## src/rtl/out_layer_collect.sv

```systemverilog
// out_layer_collect: accumulates N_IN product terms for each of ten output neurons and packs them for argmax.
// Optional OUT_SAT_EN: saturate each narrowed neuron value instead of wrapping.
module out_layer_collect #(
    parameter int BIT   = 16,
    parameter int N_IN  = 64,
    parameter int ACC_W = 32,
    parameter int SHIFT = 0
) (
    input  logic                  clk,
    input  logic                  rst_n,
    input  logic                  start,
    input  logic signed [BIT-1:0] in_data,
    input  logic                  in_valid,
    output logic                  in_ready,
    output logic [10*BIT-1:0]     data_out,
    output logic                  out_valid,
    output logic                  done
);
    localparam logic [1:0] IDLE  = 2'd0;
    localparam logic [1:0] ACCUM = 2'd1;
    localparam logic [1:0] STORE = 2'd2;
    localparam logic [1:0] DONE  = 2'd3;
    localparam int CW = N_IN > 1 ? $clog2(N_IN) : 1;

    logic [1:0]              state;
    logic signed [ACC_W-1:0] acc, shifted;
    logic [CW-1:0]           term_cnt;
    logic [3:0]              neuron_cnt;
    logic [BIT-1:0]          narrowed;

    assign in_ready = state == ACCUM;
    assign done     = state == DONE;
    assign shifted  = acc >>> SHIFT;

`ifdef OUT_SAT_EN
    localparam logic signed [ACC_W-1:0] MAXV = ACC_W'((64'sd1 <<< (BIT-1)) - 64'sd1);
    localparam logic signed [ACC_W-1:0] MINV = ~MAXV;
    assign narrowed = shifted > MAXV ? MAXV[BIT-1:0] : shifted < MINV ? MINV[BIT-1:0] : shifted[BIT-1:0];
`else
    assign narrowed = shifted[BIT-1:0];
`endif

    always_ff @(posedge clk or negedge rst_n) begin
        if (!rst_n) begin
            state      <= IDLE;
            acc        <= '0;
            term_cnt   <= '0;
            neuron_cnt <= '0;
            data_out   <= '0;
            out_valid  <= 1'b0;
        end else begin
            case (state)
                IDLE: if (start) begin
                    state      <= ACCUM;
                    acc        <= '0;
                    term_cnt   <= '0;
                    neuron_cnt <= '0;
                    data_out   <= '0;
                    out_valid  <= 1'b0;
                end
                ACCUM: if (in_valid) begin
                    acc      <= acc + ACC_W'(in_data);
                    term_cnt <= term_cnt + 1'b1;
                    state    <= term_cnt == CW'(N_IN - 1) ? STORE : ACCUM;
                end
                STORE: begin
                    // neuron 0 lands in the MSB slice
                    data_out[(4'd9 - neuron_cnt) * BIT +: BIT] <= narrowed;
                    acc        <= '0;
                    term_cnt   <= '0;
                    neuron_cnt <= neuron_cnt == 4'd9 ? neuron_cnt : neuron_cnt + 4'd1;
                    out_valid  <= neuron_cnt == 4'd9;
                    state      <= neuron_cnt == 4'd9 ? DONE : ACCUM;
                end
                default: state <= IDLE;
            endcase
        end
    end
endmodule

```

## config.mk

```make
export PLATFORM = asap7
export DESIGN_NAME = out_layer_collect
export DESIGN_NICKNAME = d
export VERILOG_FILES = /design/src/rtl/out_layer_collect.sv
export SDC_FILE = /design/constraint.sdc
export NUM_CORES = 1
export LEC_CHECK = 0
export ABC_AREA = 0
export BUFFER_PORTS_ARGS = -buffer_cell BUFx4_ASAP7_75t_R
export CAP_MARGIN = 25
export CORE_AREA = 1 1 18.5 18.7
export CORNER = BC
export CTS_BUF_LIST = BUFx4_ASAP7_75t_R
export CTS_CLUSTER_DIAMETER = 40
export DETAILED_ROUTE_END_ITERATION = 10
export DIE_AREA = 0 0 19.5 19.7
export GPL_TIMING_DRIVEN = 0
export HOLD_SLACK_MARGIN = 5.0
export PLACE_DENSITY = 0.69
export SYNTH_ARGS = -nofsm -noshare
export SYNTH_HDL_FRONTEND = slang
export SYNTH_SLANG_ARGS = --single-unit
```

## constraint.sdc

```tcl
# times in ps, capacitances in fF
create_clock -name clk -period 590 [get_ports clk]
set_input_delay 118 -clock clk [delete_from_list [all_inputs] [get_ports clk]]
set_output_delay 118 -clock clk [all_outputs]
set_load 2 [all_outputs]
```

==> results of run 1 <==
## final cells by class
cell class	count	area (µm²)	share of cell area
tie	189	8.267	0.04704
sequential	189	71.65	0.4077
multi-input combinational	479	55.40	0.3152
timing repair buffer	185	19.54	0.1112
clock inverter	13	1.094	0.006222
inverter	196	8.646	0.04920
clock buffer	19	1.939	0.01103
buffer	65	5.424	0.03086
tap	130	3.791	0.02157
## worst register-to-register path: stages (launching register included)
cell	delay, ps
DFFASRHQNx1	63
INVx1	17
AND2x2	18
FAx1	19
MAJx2	25
MAJx2	22
OAI21x1	19
AO21x1	17
XNOR2x2	27
OA211x2	24
AOI21x1	9
## flip-flops by register name (all words and copies together) (netlist names)
| signal | flops |
|---|---|
| acc | 16 |
| data_out | 160 |
| neuron_cnt | 4 |
| out_valid | 1 |
| state | 2 |
| term_cnt | 6 |
## power by group through the flow
| stage | clock network (mW) | logic (mW) | registers, mW |
|---|---|---|---|
| after detailed placement | 0 | 0.486 | 0.352 |
| after global routing | 0.280 | 0.507 | 0.344 |
| after CTS | 0.267 | 0.487 | 0.342 |
| final | 0.265 | 0.486 | 0.342 |
| after floorplan | 0 | 0.419 | 0.347 |
| after global placement | 0 | 0.479 | 0.352 |
## synth_stat cells (2+ instances only)
| cell type | instances | area share |
|---|---|---|
| AND2x2 | 22 | 0.014 |
| AND3x1 | 19 | 0.012 |
| AND4x1 | 7 | 0.0051 |
| AO211x2 | 2 | 0.0033 |
| AO21x1 | 24 | 0.015 |
| AO22x1 | 3 | 0.0028 |
| AO31x2 | 3 | 0.0050 |
| AO32x1 | 8 | 0.0066 |
| AOI211x1 | 3 | 0.0037 |
| AOI21x1 | 7 | 0.0058 |
| BUFx2 | 44 | 0.023 |
| BUFx3 | 13 | 0.0081 |
| BUFx4f | 3 | 0.0025 |
| BUFx6f | 5 | 0.0052 |
| DFFASRHQNx1 | 189 | 0.51 |
| INVx1 | 192 | 0.059 |
| INVx2 | 3 | 0.0012 |
| MAJx2 | 6 | 0.0056 |
| NAND2x1 | 14 | 0.0087 |
| NAND3x1 | 2 | 0.0023 |
| NOR2x1 | 9 | 0.0056 |
| NOR3x1 | 2 | 0.0023 |
| OA211x2 | 7 | 0.0058 |
| OA21x2 | 16 | 0.012 |
| OAI21x1 | 62 | 0.051 |
| OAI22x1 | 114 | 0.12 |
| OR2x2 | 37 | 0.023 |
| OR3x1 | 71 | 0.044 |
| OR3x2 | 2 | 0.0014 |
| OR4x1 | 6 | 0.0043 |
| OR5x1 | 2 | 0.0017 |
| XNOR2x1 | 6 | 0.0074 |
| XNOR2x2 | 11 | 0.012 |
| XOR2x2 | 6 | 0.0068 |
## worst paths after layout
kind                                      end  cells past startpoint  slack (ps)     startpoint
worst max-delay path                 in_ready                      5         255       state[0]
worst min-delay path            data_out[108]                      1          39  data_out[108]
worst max register to register         acc[8]                     10         317         acc[0]
worst min register to register  data_out[108]                      1          39  data_out[108]
min in group asynchronous        data_out[34]                      1          65          rst_n
max in group asynchronous        data_out[81]                      3         417          rst_n
## per-layer routing
layer  up-vias  routed length, µm  track usage
M1        3667                  -            -
M2        5801               1138       0.2321
M3         678               1616       0.2117
M4         116                307      0.02649
M5           0                 92      0.02231
M6           0                  0            0
M7           -                  0            0
## cells by family (layout without fill, tap and decap cells)
family / Yosys count / count (layout) / synth area share
AO/OA/AOI/OAI: 252 / 252 / 0.2314
adder cells (fa/ha/maj): 8 / 8 / 0.008056
AND/OR/NAND/NOR: 196 / 196 / 0.1263
flip-flops: 189 / 189 / 0.5075
buffers and inverters: 261 / 478 / 0.09967
XOR/XNOR: 23 / 23 / 0.02675
other: 1 / 189 / 0.0003099
## metrics by stage
step           power, mW    util  cells  setup WS, ps
5_1_grt            1.131  0.5741   1465         248.0
3_3_place_gp      0.8309  0.5611   1430         263.9
6_report           1.094  0.5741   1465         255.0
3_5_place_dp      0.8384  0.5642   1433         262.9
2_1_floorplan     0.7660       -   1118         288.2
4_1_cts            1.096  0.5741   1465         255.7
==> results_dict.tcl, run 1 <==
set metrics [dict create \
    run_status "complete, no violations" \
    clock_tree.root_cell "BUFx4" \
    cts-buffers-inserted 17 \
    tightest_slew_ps 114.3 \
    hold_viol 0 \
    via_count 10262 \
    worstPathMaxFanout 10 \
    cts-resized-gates 0 \
    initial_utilization 0.4612 \
    path_delay_family "buffers and inverters" \
    syn-cell-area_um2 141.2 \
    cp_data_required_time_ps 472 \
    gr-total-overflow 0 \
    die_w_um 19.50 \
    placeable_core_region_um2 306.1 \
    htree_num_levels 4 \
    ir_drop_mv 2.097 \
    crit_path_top_delay_cell "DFFASRHQNx1" \
    drc_markers 0 \
    die-height_um 19.70 \
    finalCriticalPeriod_ps 335.0 \
    p_seq_frac 0.313 \
    first_global_vias 9395 \
    synthDistinctLibCells 44 \
    ys_ff_latch 189 \
    fmax_mhz 2985 \
    hold_buffers_post_cts 0 \
    layout.cell_area.non_filler_um2 175.7 \
    power-per-cell-area_nw_per_um2 6223 \
    final_common_cell "BUFx4" \
    grt_pass1_wl_um 4988 \
    post_synth_inst_count 930 \
    die_area_um2 384.2 \
    detailedRoute.firstPassIterationCount 4 \
    sw_frac_of_total 0.4324 \
    critical_path_endpoint_category "output port" \
    max_cap_viol_count 0 \
    numPortBuffers 182 \
    fin_worst_skew_ps 5.201 \
    mostFrequentLayoutCells "BUFx4 (201), INVx1 (192), DFFASRHQNx1 (189), TIEHIx1 (189), OAI22x1 (114)" \
    tritoncts "built" \
    drt_iter0_markers 220 \
    min_period_over_period 0.5678 \
    setup_viol_count_final 0 \
    worst_skew_pair.late_latency_ps 58 \
    antenna-diode-count 0 \
    postCtsSetupRepairBufs 0 \
    gp_congestion 0.5494 \
    switchingPower_uw 472.9 \
    gr_util_all_layers 0.1010 \
    path_buf_inv 4 \
    worst_hold_path_type "flip-flop to flip-flop" \
    numClockSinks 189 \
    post_layout_nets 1343 \
    final.hold.worst_slack_ps 38.77 \
    slowest_delay_ps 41 \
    clk_transition_reported_paths_ps 22 \
    power.static_leakage_nw 85.32 \
    route.detailed.vias_per_inst 7.005 \
    combPwrFrac 0.445 \
    wirelength_um 3155 \
    slew_headroom 0.6427 \
    syn2layout_area_growth_pct 24.50 \
    routed_wire_length_per_instance_um 2.154 \
    grt_start_max_net_pins 56 \
    syn_area_per_cell_um2 0.1518 \
    cts-root-to-sink-buffers 2 \
    cp.arrival_ps 217 \
    pin_count 183 \
    setup_repair_after_global_routing_missed_its_margin "no" \
    final_layout_size_suffix_gt1_frac 0.3019 \
    area_after_detailed_placement_um2 172.7 \
    worstSetupStartpointType "flip-flop" \
    ys.warnings.count 1 \
    internal_power_uw 620.6 \
    dominantRegCellSynth "DFFASRHQNx1" \
    detailed_place_hpwl_um 2498 \
    antenna_left 0 \
    worst_path_most_repeated_cell "BUFx2" \
    num_rows 65 \
    layout.filler_cells 1710 \
    crit_path_cell_trace "BUFx2, INVx1, BUFx2, AND2x2, BUFx4" \
    criticalPathCategory "flip-flop to output port" \
    pwr-share-clk 0.242 \
    postSynth.asyncResetShare 1.000 \
    final-max-slew-violation-count 0 \
    ys_seq_area_frac 0.5075 \
    fin_tns_setup_ps 0 \
]
No activity file was read; power rests on OpenSTA's default activity.
==> run 2, diff against run 1 <==
PLACE_DENSITY = 0.72   (was 0.69)
clock period = 290 ps   (was 590 ps; I/O delays follow)
==> run 2 against run 1 <==
Clock skew about the same. Non-clock buffer count unchanged. Critical path depth unchanged. Combinational power increased by 100%. Routed wire length decreased by 2.1%. First-iteration DRC count increased by 17%. Power increased by 100%. Critical path type unchanged. Critical endpoint unchanged. Largest cell class unchanged. Largest power group unchanged. Highest routed layer unchanged.
==> results_dict.tcl, run 2 (synthesis gave the netlist of run 1 again) <==
set metrics [dict create \
    run_status "complete, no violations" \
    cp_data_required_time_ps 232 \
    drc_markers 0 \
    cts-root-to-sink-buffers 2 \
    critical_path_endpoint_category "output port" \
    tritoncts "built" \
    initial_utilization 0.4612 \
    finalCriticalPeriod_ps 275.7 \
    fin_tns_setup_ps 0 \
    die-height_um 19.70 \
    final_common_cell "BUFx4" \
    setup_repair_after_global_routing_missed_its_margin "no" \
    route.detailed.vias_per_inst 6.881 \
    crit_path_top_delay_cell "DFFASRHQNx1" \
    tightest_slew_ps 167.8 \
    die_area_um2 384.2 \
    final-max-slew-violation-count 0 \
    power.static_leakage_nw 85.11 \
    largest_reg_flops 160 \
    crit_path_cell_trace "BUFx2, INVx1, BUFx2, AND2x2, BUFx4" \
    num_rows 65 \
    hold_viol 0 \
    layout.filler_cells 1613 \
    largestRegisters "data_out: 160 flops, acc: 16 flops, term_cnt: 6 flops" \
    wirelength_um 3088 \
    clk_transition_reported_paths_ps 24 \
    grt_start_max_net_pins 75 \
    m3_length_um 1560 \
    htree_num_levels 4 \
    antenna_left 0 \
    utilization 0.5749 \
    cts-buffers-inserted 17 \
    drt_iter0_markers 257 \
    via_count 10081 \
    fin_total_pwr_mw 2.229 \
    worst_hold_path_type "primary input to asynchronous set/reset pin" \
    gp_congestion 0.5621 \
    setup_ws_ps 14.32 \
    slew_headroom 0.4757 \
    wl_m2_um 1135 \
    fin_worst_skew_ps 5.227 \
    slowest_delay_ps 41 \
    pin_count 183 \
    cp.arrival_ps 218 \
    worstSetupStartpointType "flip-flop" \
    cts-resized-gates 0 \
    seqCellArea_um2 71.65 \
    gr_util_all_layers 0.09807 \
    ir_drop_mv 4.825 \
    numPortBuffers 182 \
    antenna-diode-count 0 \
    worstPathMaxFanout 10 \
    rr_worst_depth 10 \
    grt_pass1_wl_um 4858 \
    worst_skew_pair.late_latency_ps 59 \
    fmax_mhz 3627 \
    routed_wire_length_per_instance_um 2.108 \
    preCtsSetupSlack_ps 22.68 \
    final_layout_size_suffix_gt1_frac 0.3019 \
    max_cap_viol_count 0 \
    numClockSinks 189 \
    clock_tree.root_cell "BUFx4" \
    detailed_place_hpwl_um 2462 \
    die_w_um 19.50 \
    power-per-cell-area_nw_per_um2 12660 \
    mostFrequentLayoutCells "BUFx4 (199), INVx1 (192), DFFASRHQNx1 (189), TIEHIx1 (189), OAI22x1 (114)" \
    syn2layout_area_growth_pct 24.66 \
    detailedRoute.firstPassIterationCount 4 \
    min_period_over_period 0.9506 \
    top_register "data_out" \
    setup_viol_count_final 0 \
    gr-total-overflow 0 \
    worst_path_most_repeated_cell "BUFx2" \
    multiInputGateArea_um2 55.40 \
    placeable_core_region_um2 306.1 \
    post_layout_nets 1343 \
    first_global_vias 9103 \
    criticalPathCategory "flip-flop to output port" \
    wl_m4_um 307 \
]
## run 2: worst paths after layout
path,startpoint,to,slack [ps]
min,rst_n,data_out[73],15
max in group asynchronous,rst_n,data_out[81],134
min reg2reg,data_out[83],data_out[83],39
max reg2reg,acc[0],acc[8],18
min in group clk,in_valid,acc[3],20
max,state[0],in_ready,14
## run 2: report_power, final
| group | total (mW) | internal, mW | switching (mW) |
|---|---|---|---|
| clock | 0.547 | 0.176 | 0.370 |
| sequential | 0.697 | 0.645 | 0.0521 |
| combinational | 0.985 | 0.433 | 0.552 |
| total | 2.23 | 1.25 | 0.975 |
## run 2: metal layers
| metal | global-route usage | vias to the layer above | part of all wire |
|---|---|---|---|
| M5 | 0.02135 | 0 | 0.028 |
| M6 | 0 | 0 | 0 |
| M4 | 0.02548 | 115 | 0.099 |
| M2 | 0.2309 | 5639 | 0.37 |
| M3 | 0.2014 | 661 | 0.51 |
| M1 | - | 3666 | - |
| M7 | 0 | - | 0 |
## run 2: layout make-up
cell class                      count  area share
Buffer                             65     0.03082
Timing Repair Buffer              185      0.1096
Clock inverter                     15     0.01011
Sequential cell                   189      0.4071
Tap cell                          130     0.02154
Tie cell                          189     0.04698
Clock buffer                       17    0.009859
Inverter                          196     0.04913
Multi-Input combinational cell    479      0.3148
## run 2: what timing repair did
action	CTS	global route
setup buffers	0	0
endpoints found under the hold margin	0	4
hold buffers	0	1
## run 2: worst max-delay path: cells and delay by family, from the launching register on
family | cells | cell delay, ps
simple gates | 1 | 28
buf+inv | 4 | 86
flops | 1 | 41
## run 2: through the flow
stage / instances / hold WS (ps) / area (µm²)
floorplan: 1118 / 37.34 / 149.4
global placement: 1430 / 38.51 / 171.8
detailed placement: 1432 / 38.42 / 172.4
CTS: 1464 / 10.30 / 175.9
global route: 1465 / 14.91 / 176.0
finish: 1465 / 15.23 / 176.0
==> run 3, diff against run 2 <==
CORE_AREA = 1 1 15.3 22.6   (was 1 1 18.5 18.7)
DIE_AREA = 0 0 16.3 23.6   (was 0 0 19.5 19.7)
==> run 3 against run 2 <==
Power decreased by 1.5%. Critical path depth rose by 5. Sequential power hardly changed. Via count shrank 2.0%. Setup slack improved by 3.9 ps. Utilization rose by 0.45 points. Die area grew 0.14%. Critical endpoint is now acc[8]. Sequential cell count is the same. Register-to-register slack hardly changed. First-iteration DRC count down 27%.
==> results_dict.tcl, run 3 (synthesis gave the netlist of run 1 again) <==
set metrics [dict create \
    final-max-slew-violation-count 0 \
    wl_m2_um 1057 \
    antenna-diode-count 0 \
    m3_length_um 1702 \
    final_cells 1493 \
    clk_transition_reported_paths_ps 21 \
    postCtsSetupRepairBufs 0 \
    cts-root-to-sink-buffers 2 \
    worstPathMaxFanout 6 \
    die_area_um2 384.7 \
    largest_reg_flops 160 \
    htree_num_levels 4 \
    power.static_leakage_nw 84.87 \
    cts-buffers-inserted 17 \
    gp_congestion 0.5746 \
    fin_worst_skew_ps 4.270 \
    max_cap_viol_count 0 \
    num_rows 79 \
    hold_viol 0 \
    via_count 9880 \
    crit_path_top_delay_cell "DFFASRHQNx1" \
    grt_start_max_net_pins 74 \
    largestRegisters "data_out: 160 flops, acc: 16 flops, term_cnt: 6 flops" \
    final_layout_size_suffix_gt1_frac 0.3019 \
    fin_tns_setup_ps 0 \
    routed_wire_length_per_instance_um 2.106 \
    grt_pass1_wl_um 4933 \
    wirelength_um 3144 \
    tritoncts "built" \
    initial_utilization 0.4642 \
    drt_iter0_markers 187 \
    ir_drop_mv 4.977 \
    finalCriticalPeriod_ps 271.8 \
    worstSetupStartpointType "flip-flop" \
    worst_skew_pair.late_latency_ps 59 \
    gr_util_all_layers 0.1002 \
    critical_path_endpoint_category "flip-flop" \
    placeable_core_region_um2 304.1 \
    final_common_cell "BUFx4" \
    die-height_um 23.60 \
    worst_hold_path_type "primary input to asynchronous set/reset pin" \
    utilization 0.5794 \
    post_layout_nets 1343 \
    detailedRoute.firstPassIterationCount 4 \
    mostFrequentLayoutCells "BUFx4 (201), INVx1 (192), DFFASRHQNx1 (189), TIEHIx1 (189), OAI22x1 (114)" \
    first_global_vias 9324 \
    syn2layout_area_growth_pct 24.80 \
    antenna_left 0 \
    clock_tree.root_cell "BUFx4" \
    die_w_um 16.30 \
    numPortBuffers 182 \
    pin_count 183 \
    power-per-cell-area_nw_per_um2 12460 \
    detailed_place_hpwl_um 2498 \
    drc_markers 0 \
    cp.arrival_ps 316 \
    slowest_delay_ps 61 \
    setup_ws_ps 18.21 \
    gr-total-overflow 0 \
    preCtsSetupSlack_ps 22.38 \
    criticalPathCategory "flip-flop to flip-flop" \
    top_register "data_out" \
    route.detailed.vias_per_inst 6.618 \
    min_period_over_period 0.9372 \
    fmax_mhz 3679 \
    wl_m4_um 280 \
    slew_headroom 0.5297 \
    numClockSinks 189 \
    run_status "complete, no violations" \
    setup_viol_count_final 0 \
    worst_path_most_repeated_cell "MAJx2" \
    crit_path_cell_trace "INVx1, AND2x2, FAx1, MAJx2, MAJx2, OAI21x1, AO21x1, XNOR2x2, OA211x2, AOI21x1" \
    tightest_slew_ps 150.5 \
    numPlacedInstances 1460 \
    setup_repair_after_global_routing_missed_its_margin "no" \
    cp_data_required_time_ps 334 \
]
==> run 3: cell types whose count changed in the layout (fill, tap and decap cells not counted), sizes merged <==
cell     delta
BUF         +2
CKINVDC     -2
==> run 3: path summary, 6_finish.rpt <==
path                               from            to  slack [ps]  depth (start not counted)
max in group asynchronous         rst_n  data_out[92]         165                          3
min reg2reg                data_out[98]  data_out[98]          39                          1
max reg2reg                      acc[0]        acc[8]          18                         10
max                              acc[0]        acc[8]          18                         10
min                               rst_n  data_out[64]          15                          2
min in group clk               in_valid        acc[3]          21                          2
==> run 3: worst max-delay path, delay by kind of cell (launching register included) <==
kind	cells	cell delay, ps
fa+ha+maj	3	66
buf+inv	1	15
flops	1	61
xor+xnor	1	27
compound gates	4	69
simple gates	1	18
==> run 3: power by group <==
group	total, mW	switching [mW]	leakage (nW)	internal, mW
logic	0.979	0.546	63.8	0.433
registers	0.698	0.0530	19.0	0.645
clock network	0.518	0.340	2.08	0.178
total	2.19	0.939	84.9	1.26
==> run 3: timing repair <==
| action | in CTS | in global routing |
|---|---|---|
| endpoints found under the hold margin | 0 | 4 |
| endpoints found under the setup margin | 0 | 0 |
| hold buffers | 0 | 1 |
| resized for setup | 0 | 0 |
==> run 3: layout make-up <==
cell class                 count  area, µm²
tie                          189      8.267
timing repair buffer         185      19.29
multi-input combinational    479      55.40
buffer                        65      5.424
inverter                     196      8.646
sequential                   189      71.65
clock inverter                13     0.9477
clock buffer                  19      1.939
tap                          158      4.607
fill                        1655      127.9
==> run 3: metal layers <==
layer  GRT usage  share of wire
M3        0.2238           0.54
M2        0.2010           0.34
M6             0              0
M5       0.02795          0.033
M4       0.03471          0.089
M7             0              0
==> run 3: stage by stage <==
stage	hold WS (ps)	cell area [µm²]	power, mW
detailed placement	38.55	173.2	1.698
finish	15.04	176.2	2.195
floorplan	37.34	149.4	1.558
CTS	8.227	176.1	2.204
global placement	38.50	172.6	1.686
global route	14.38	176.2	2.274
